--- src/rtl/ooo_pkg.sv ---
// Shared core types for the front end: fetch width, datapath width,
// the fetch-queue entry record and a small lane-count helper.
package ooo_pkg;

    localparam int FETCH_WIDTH = 2;
    localparam int XLEN        = 32;
    localparam int FQ_DEPTH    = 8;

    typedef struct packed {
        logic [XLEN-1:0] instr;
        logic [XLEN-1:0] pc;
    } fq_entry_t;

    // Number of set bits in a two-lane valid vector.
    function automatic logic [1:0] popcount2(input logic [1:0] v);
        return {v[1] & v[0], v[1] ^ v[0]};
    endfunction

endpackage

--- src/rtl/fetch_queue_if.sv ---
// Fetch-to-decode handshake bundle for the fetch queue.
// Ports: if_* (fetch lanes in), fq_* (decode lanes out), decode_ready, fq_count.
interface fetch_queue_if
    import ooo_pkg::*;
#(
    parameter int XLEN = 32,
    parameter int CW   = 4
);
    logic [FETCH_WIDTH-1:0]           if_valid;
    logic [FETCH_WIDTH-1:0][XLEN-1:0] if_instr;
    logic [FETCH_WIDTH-1:0][XLEN-1:0] if_pc;
    logic                             fq_ready;
    logic                             decode_ready;
    logic [FETCH_WIDTH-1:0]           fq_valid;
    logic [FETCH_WIDTH-1:0][XLEN-1:0] fq_instr;
    logic [FETCH_WIDTH-1:0][XLEN-1:0] fq_pc;
    logic [CW-1:0]                    fq_count;

    // Queue side.
    modport slave (
        input  if_valid, if_instr, if_pc, decode_ready,
        output fq_ready, fq_valid, fq_instr, fq_pc, fq_count
    );

    // Fetch/decode environment side.
    modport master (
        output if_valid, if_instr, if_pc, decode_ready,
        input  fq_ready, fq_valid, fq_instr, fq_pc, fq_count
    );
endinterface

--- src/rtl/fetch_queue.sv ---
// Two-wide in-order instruction buffer between fetch and decode.
// Ports: clk, reset (async, active-low), flush, bus (fetch_queue_if.slave).
// Optional FQ_BYPASS_EN: forwards input to output when empty and decode ready.
module fetch_queue
    import ooo_pkg::*;
#(
    parameter int DEPTH = FQ_DEPTH,
    parameter int XLEN  = 32
) (
    input  logic          clk,
    input  logic          reset,
    input  logic          flush,
    fetch_queue_if.slave  bus
);
    localparam int AW = $clog2(DEPTH);
    localparam int CW = $clog2(DEPTH + 1);

    logic [XLEN-1:0] mem_instr [DEPTH];
    logic [XLEN-1:0] mem_pc    [DEPTH];
    logic [AW-1:0]   head;
    logic [AW-1:0]   tail;
    logic [AW-1:0]   head_p1;
    logic [AW-1:0]   tail_p1;
    logic [CW-1:0]   count;

    logic            ready;
    logic [1:0]      q_valid;
    logic [1:0]      in_n;
    logic [1:0]      enq_n;
    logic [1:0]      deq_n;
    logic            bypass;
    logic [XLEN-1:0] c_instr0;
    logic [XLEN-1:0] c_pc0;

    // Room for a full pair, judged on the registered count only.
    assign ready   = count <= CW'(DEPTH - 2);
    assign q_valid = {count >= CW'(2), count != '0};
    assign head_p1 = head + AW'(1);
    assign tail_p1 = tail + AW'(1);
    assign in_n    = popcount2(bus.if_valid);

`ifdef FQ_BYPASS_EN
    assign bypass = (count == '0) && bus.decode_ready && !flush;
`else
    assign bypass = 1'b0;
`endif

    // Lane compaction: a lone lane 1 lands in slot 0.
    assign c_instr0 = bus.if_valid[0] ? bus.if_instr[0] : bus.if_instr[1];
    assign c_pc0    = bus.if_valid[0] ? bus.if_pc[0]    : bus.if_pc[1];

    assign enq_n = (ready && !flush && !bypass) ? in_n : 2'd0;
    assign deq_n = (bus.decode_ready && !flush) ? popcount2(q_valid) : 2'd0;

    always_ff @(posedge clk or negedge reset) begin
        if (!reset) begin
            head  <= '0;
            tail  <= '0;
            count <= '0;
            for (int i = 0; i < DEPTH; i++) begin
                mem_instr[i] <= '0;
                mem_pc[i]    <= '0;
            end
        end else if (flush) begin
            head  <= '0;
            tail  <= '0;
            count <= '0;
        end else begin
            if (enq_n != 2'd0) begin
                mem_instr[tail] <= c_instr0;
                mem_pc[tail]    <= c_pc0;
            end
            if (enq_n == 2'd2) begin
                mem_instr[tail_p1] <= bus.if_instr[1];
                mem_pc[tail_p1]    <= bus.if_pc[1];
            end
            tail  <= tail + AW'(enq_n);
            head  <= head + AW'(deq_n);
            count <= count + CW'(enq_n) - CW'(deq_n);
        end
    end

    logic [1:0]      o_valid;
    logic [XLEN-1:0] o_instr0;
    logic [XLEN-1:0] o_instr1;
    logic [XLEN-1:0] o_pc0;
    logic [XLEN-1:0] o_pc1;

    always_comb begin
        o_valid  = q_valid;
        o_instr0 = q_valid[0] ? mem_instr[head]    : '0;
        o_pc0    = q_valid[0] ? mem_pc[head]       : '0;
        o_instr1 = q_valid[1] ? mem_instr[head_p1] : '0;
        o_pc1    = q_valid[1] ? mem_pc[head_p1]    : '0;
`ifdef FQ_BYPASS_EN
        if (bypass) begin
            o_valid  = {in_n == 2'd2, in_n != 2'd0};
            o_instr0 = (in_n != 2'd0) ? c_instr0 : '0;
            o_pc0    = (in_n != 2'd0) ? c_pc0    : '0;
            o_instr1 = (in_n == 2'd2) ? bus.if_instr[1] : '0;
            o_pc1    = (in_n == 2'd2) ? bus.if_pc[1]    : '0;
        end
`endif
    end

    assign bus.fq_ready = ready;
    assign bus.fq_valid = o_valid;
    assign bus.fq_instr = {o_instr1, o_instr0};
    assign bus.fq_pc    = {o_pc1, o_pc0};
    assign bus.fq_count = count;

endmodule

--- src/flat_wrapper.sv ---
// flat-port wrapper written by rule: the top's interface ports become plain ports
module fetch_queue_flat import ooo_pkg::*;
#(
    parameter int DEPTH = FQ_DEPTH,
    parameter int XLEN  = 32
)
  (clk, reset, flush, bus_if_valid, bus_if_instr, bus_if_pc, bus_decode_ready, bus_fq_ready, bus_fq_valid, bus_fq_instr, bus_fq_pc, bus_fq_count);
  fetch_queue_if #(.XLEN(XLEN)) bus_i ();
  input  logic clk;
  input  logic reset;
  input  logic flush;
  input wire logic [$bits(bus_i.if_valid)-1:0] bus_if_valid;
  input wire logic [$bits(bus_i.if_instr)-1:0] bus_if_instr;
  input wire logic [$bits(bus_i.if_pc)-1:0] bus_if_pc;
  input wire logic [$bits(bus_i.decode_ready)-1:0] bus_decode_ready;
  output wire logic [$bits(bus_i.fq_ready)-1:0] bus_fq_ready;
  output wire logic [$bits(bus_i.fq_valid)-1:0] bus_fq_valid;
  output wire logic [$bits(bus_i.fq_instr)-1:0] bus_fq_instr;
  output wire logic [$bits(bus_i.fq_pc)-1:0] bus_fq_pc;
  output wire logic [$bits(bus_i.fq_count)-1:0] bus_fq_count;
  assign bus_i.if_valid = bus_if_valid;
  assign bus_i.if_instr = bus_if_instr;
  assign bus_i.if_pc = bus_if_pc;
  assign bus_i.decode_ready = bus_decode_ready;
  assign bus_fq_ready = bus_i.fq_ready;
  assign bus_fq_valid = bus_i.fq_valid;
  assign bus_fq_instr = bus_i.fq_instr;
  assign bus_fq_pc = bus_i.fq_pc;
  assign bus_fq_count = bus_i.fq_count;
  fetch_queue #(.DEPTH(DEPTH), .XLEN(XLEN)) u_core (.clk(clk), .reset(reset), .flush(flush), .bus(bus_i));
endmodule
--- config.mk ---
export PLATFORM = ihp-sg13g2
export DESIGN_NAME = fetch_queue_flat
export DESIGN_NICKNAME = d
export VERILOG_FILES = /design/src/rtl/ooo_pkg.sv /design/src/rtl/fetch_queue_if.sv /design/src/rtl/fetch_queue.sv /design/src/flat_wrapper.sv
export SDC_FILE = /design/constraint.sdc
export NUM_CORES = 2
export LEC_CHECK = 0
export BUFFER_PORTS_ARGS = -buffer_cell sg13g2_buf_2
export CORE_MARGIN = 20
export CORE_UTILIZATION = 40
export CTS_BUF_LIST = sg13g2_buf_16
export DETAILED_ROUTE_END_ITERATION = 7
export PLACE_DENSITY_LB_ADDON = 0.25
export SLEW_MARGIN = 20
export SYNTH_ARGS = -nofsm -noshare
export SYNTH_HDL_FRONTEND = slang
export SYNTH_SLANG_ARGS = --single-unit
--- constraint.sdc ---
create_clock -name clk -period 1.7 [get_ports clk]
set_input_delay 0.34 -clock clk [delete_from_list [all_inputs] [get_ports clk]]
set_output_delay 0.34 -clock clk [all_outputs]
set_load 0.01 [all_outputs]
==> impl_metrics.py <==
metrics = {
    "run_status": {
        "outcome": "finished with violations",
        "violations": "max-fanout violations, negative setup slack",
    },
    "synth": {
        "syn-cell-area_um2": 60400,
        "syn-num-nets": 3479,
        "synthTopCellsByArea": "dfrbpq_1, mux4_1, nand2_1, a22oi_1, mux2_1",
        "ys_ff_latch": 522,
        "synth_top_cell_area_share_pct": 42.3,
        "yosys_most_used_dff": "dfrbpq_1",
        "synth_top_area_cell": "dfrbpq_1",
        "synthTopCellsByCount": "nand2_1, dfrbpq_1, a22oi_1",
        "syn_inst": 3345,
        "yosysWarnings": 1,
        "ys_seq_area_share_pct": 42.3,
        "yosysMostFrequentCell": "nand2_1",
        "avgSynthCellArea_um2": 18.1,
        "synth_cell_type_count": 36,
    },
    "die": {
        "fp.dieH_um": 429,
        "ioPinCount": 269,
        "design.die.area_um2": 184000,
        "start_util_pct": 40.3,
        "die_w_um": 429,
        "tap_cells": 0,
        "core_um2": 150000,
        "rows": 102,
    },
    "finish": {
        "finish.net_count": 4187,
        "layout-drive-gt1-share_pct": 27.2,
        "n_antenna_cell": 0,
        "syn2layout_area_growth_pct": 24.7,
    },
    "global_route": {
        "grt_pass1_wl_um": 248000,
        "groute.usage.overall_pct": 12.0,
        "grt_max_degree": 17,
        "grt_antenna_before_repair": 0,
        "grt_pass1_vias": 29400,
        "overflow": 0,
    },
    "clock_tree": {
        "h-tree-depth": 4,
        "clk_pin_slew_worst_paths_ns": 0.03,
        "clock_path_buffers": 3,
        "postCtsHoldBufs": 0,
        "cts_made_buffers": 83,
        "cts-root-buf": "buf_16",
        "insertion_delay_ns": 0.35,
        "cts.sinks": 522,
        "cts_tree": "done",
    },
    "detailed_routing": {
        "ant_nets": 0,
        "dr.pass1.iters": 5,
        "drc": 0,
        "vias_per_cell": 7.23,
        "totalWireLength_um": 176000,
        "first_iter_violations": 1927,
        "drt-wirelength-per-cell_um": 43.2,
        "dr_total_vias": 29400,
    },
    "critical_path": {
        "worstPathMaxFanout": 8,
        "cp-start-kind": "flip-flop",
        "worst_path_most_repeated_cell": "buf_16",
        "crit_slowest_cell": "dfrbpq_2",
        "required_ns": 1.36,
        "crit_path_end_kind": "primary output",
        "critical-path-max-stage-delay_ns": 0.26,
        "cp_data_arrival_time_ns": 1.45,
        "path_cells": "buf_8 > buf_16 > buf_16 > buf_16 > mux4_1 > nand2_2 > a21oi_2 > buf_2",
        "critPathKind": "reg2out",
    },
    "timing": {
        "finalSetupTns_ns": -4.79,
        "rsz0062_at_grt": "true",
        "setup_viol": 117,
        "clock_skew_ns": 0.0100,
        "final_max_slew_viol_count": 0,
        "fin_crit_sh_pct": 105,
        "worst_slack_ns": -0.0900,
        "period_needed_ns": 1.79,
        "hold_viol": 0,
        "worst_slew_pin_slew_ns": 0.366,
        "drv_fanout": 1,
        "fmaxAchievable_mhz": 559,
        "slew-limit-headroom_pct": 85.4,
    },
    "power_and_ir_drop": {
        "ir_drop_mv": 23.7,
        "leakagePower_nw": 5300,
        "powerDensity_nw_per_um2": 686,
        "p_total_mw": 51.7,
    },
    "placement": {
        "place_ws_ns": -0.117,
        "io_buffers": 268,
        "place.gp.congestion": 0.507,
        "hpwl_um": 131000,
    },
    "run": {
        "cap_violations": 0,
    },
    "hold_path": {
        "hp-class": "in2async",
    },
}
per-stage QoR:
| stage | instances | hold slack [ns] | instance area [um2] | util [%] |
|---|---|---|---|---|
| global route | 4066 | 0.123 | 75300 | 50.3 |
| CTS | 4014 | 0.127 | 73700 | 49.2 |
| global placement | 3874 | 0.280 | 65800 | 44.0 |
| detailed placement | 3874 | 0.285 | 65800 | 44.0 |
| finish | 4066 | 0.208 | 75300 | 50.3 |
| floorplan | 3345 | 0.270 | 60400 | - |
worst max-delay path, delay by kind of cell (launching register included):
family,cells,cell delay (ns)
flip-flops,1,0.26
AND/OR/NAND/NOR,1,0.05
AO/OA/AOI/OAI,1,0.05
buffers and inverters,5,0.48
multiplexers,1,0.25
layout make-up:
cell class,instances,area [um2]
clock buffer,98,4450
timing repair buffer,1060,14700
inverter,61,347
fill,8304,74400
multi-input combinational,2325,30300
sequential,522,25600
state kept, by name, indices dropped and copies added, names as in the netlist:
signal,count
u_core.bus.fq_count,4
u_core.tail,3
u_core.mem_pc,256
u_core.mem_instr,256
u_core.head,3
placed cells by master, fill, tap and decap left out, types with 6 or more instances in the layout:
master / count
buf_4: 84
nor3_1: 6
inv_1: 57
nand2b_1: 98
o21ai_1: 187
mux4_1: 244
a21oi_2: 114
buf_8: 163
a21oi_1: 97
a21o_1: 11
dfrbpq_1: 517
nor2_1: 37
a22oi_1: 375
buf_2: 420
nor3_2: 6
buf_16: 175
nand2_1: 728
buf_1: 316
nand3_1: 6
nand2_2: 120
mux2_1: 183
nor4_2: 7
a221oi_1: 6
and2_1: 63
path summary, 6_finish.rpt:
path | from | cells after the start | slack [ns] | endpoint
setup / recovery | u_core.head[1]$_DFF_PN0_ | 8 | -0.09 | bus_fq_instr[11]
setup reg to reg | u_core.bus.fq_count[3]$_DFF_PN0_ | 8 | 0.07 | u_core.mem_pc[204]$_DFFE_PN0N_
min in group clk | bus_if_instr[34] | 3 | 0.22 | u_core.mem_instr[226]$_DFFE_PN0N_
hold / removal | reset | 1 | 0.21 | u_core.mem_instr[215]$_DFFE_PN0N_
hold reg to reg | u_core.mem_instr[68]$_DFFE_PN0N_ | 2 | 0.29 | u_core.mem_instr[68]$_DFFE_PN0N_
max in group asynchronous | reset | 4 | 0.81 | u_core.mem_instr[209]$_DFFE_PN0N_
per-layer routing:
| metal | part of all wire (%) | global-route usage (%) | up-vias | wire, um |
|---|---|---|---|---|
| Metal1 | - | - | 14000 | - |
| Metal2 | 49 | 28.1 | 14400 | 86200 |
| Metal3 | 46 | 20.2 | 1000 | 81500 |
| Metal4 | 4.4 | 0.350 | 10 | 7740 |
| Metal5 | 0.041 | 0 | - | 72 |
logic make-up after synthesis:
kind of cell    share of synthesized area, %
buf+inv                                 9.32
flops                                   42.3
xor+xnor                               0.240
compound gates                          13.1
simple gates                            14.1
mux                                     20.9
report_power, final:
| part | internal (mW) | switching (mW) | total [mW] |
|---|---|---|---|
| clock | 8.36 | 4.18 | 12.5 |
| combinational | 7.10 | 5.51 | 12.6 |
| sequential | 23.8 | 2.75 | 26.5 |
| total | 39.2 | 12.4 | 51.7 |
repair_timing:
action,4_1_cts,5_1_grt
resized for setup,397,183
setup buffers,44,58
endpoints found under the setup margin,145,216
pin swaps,83,93
hold endpoints to repair,0,0
(Power assumes the default switching activity.)
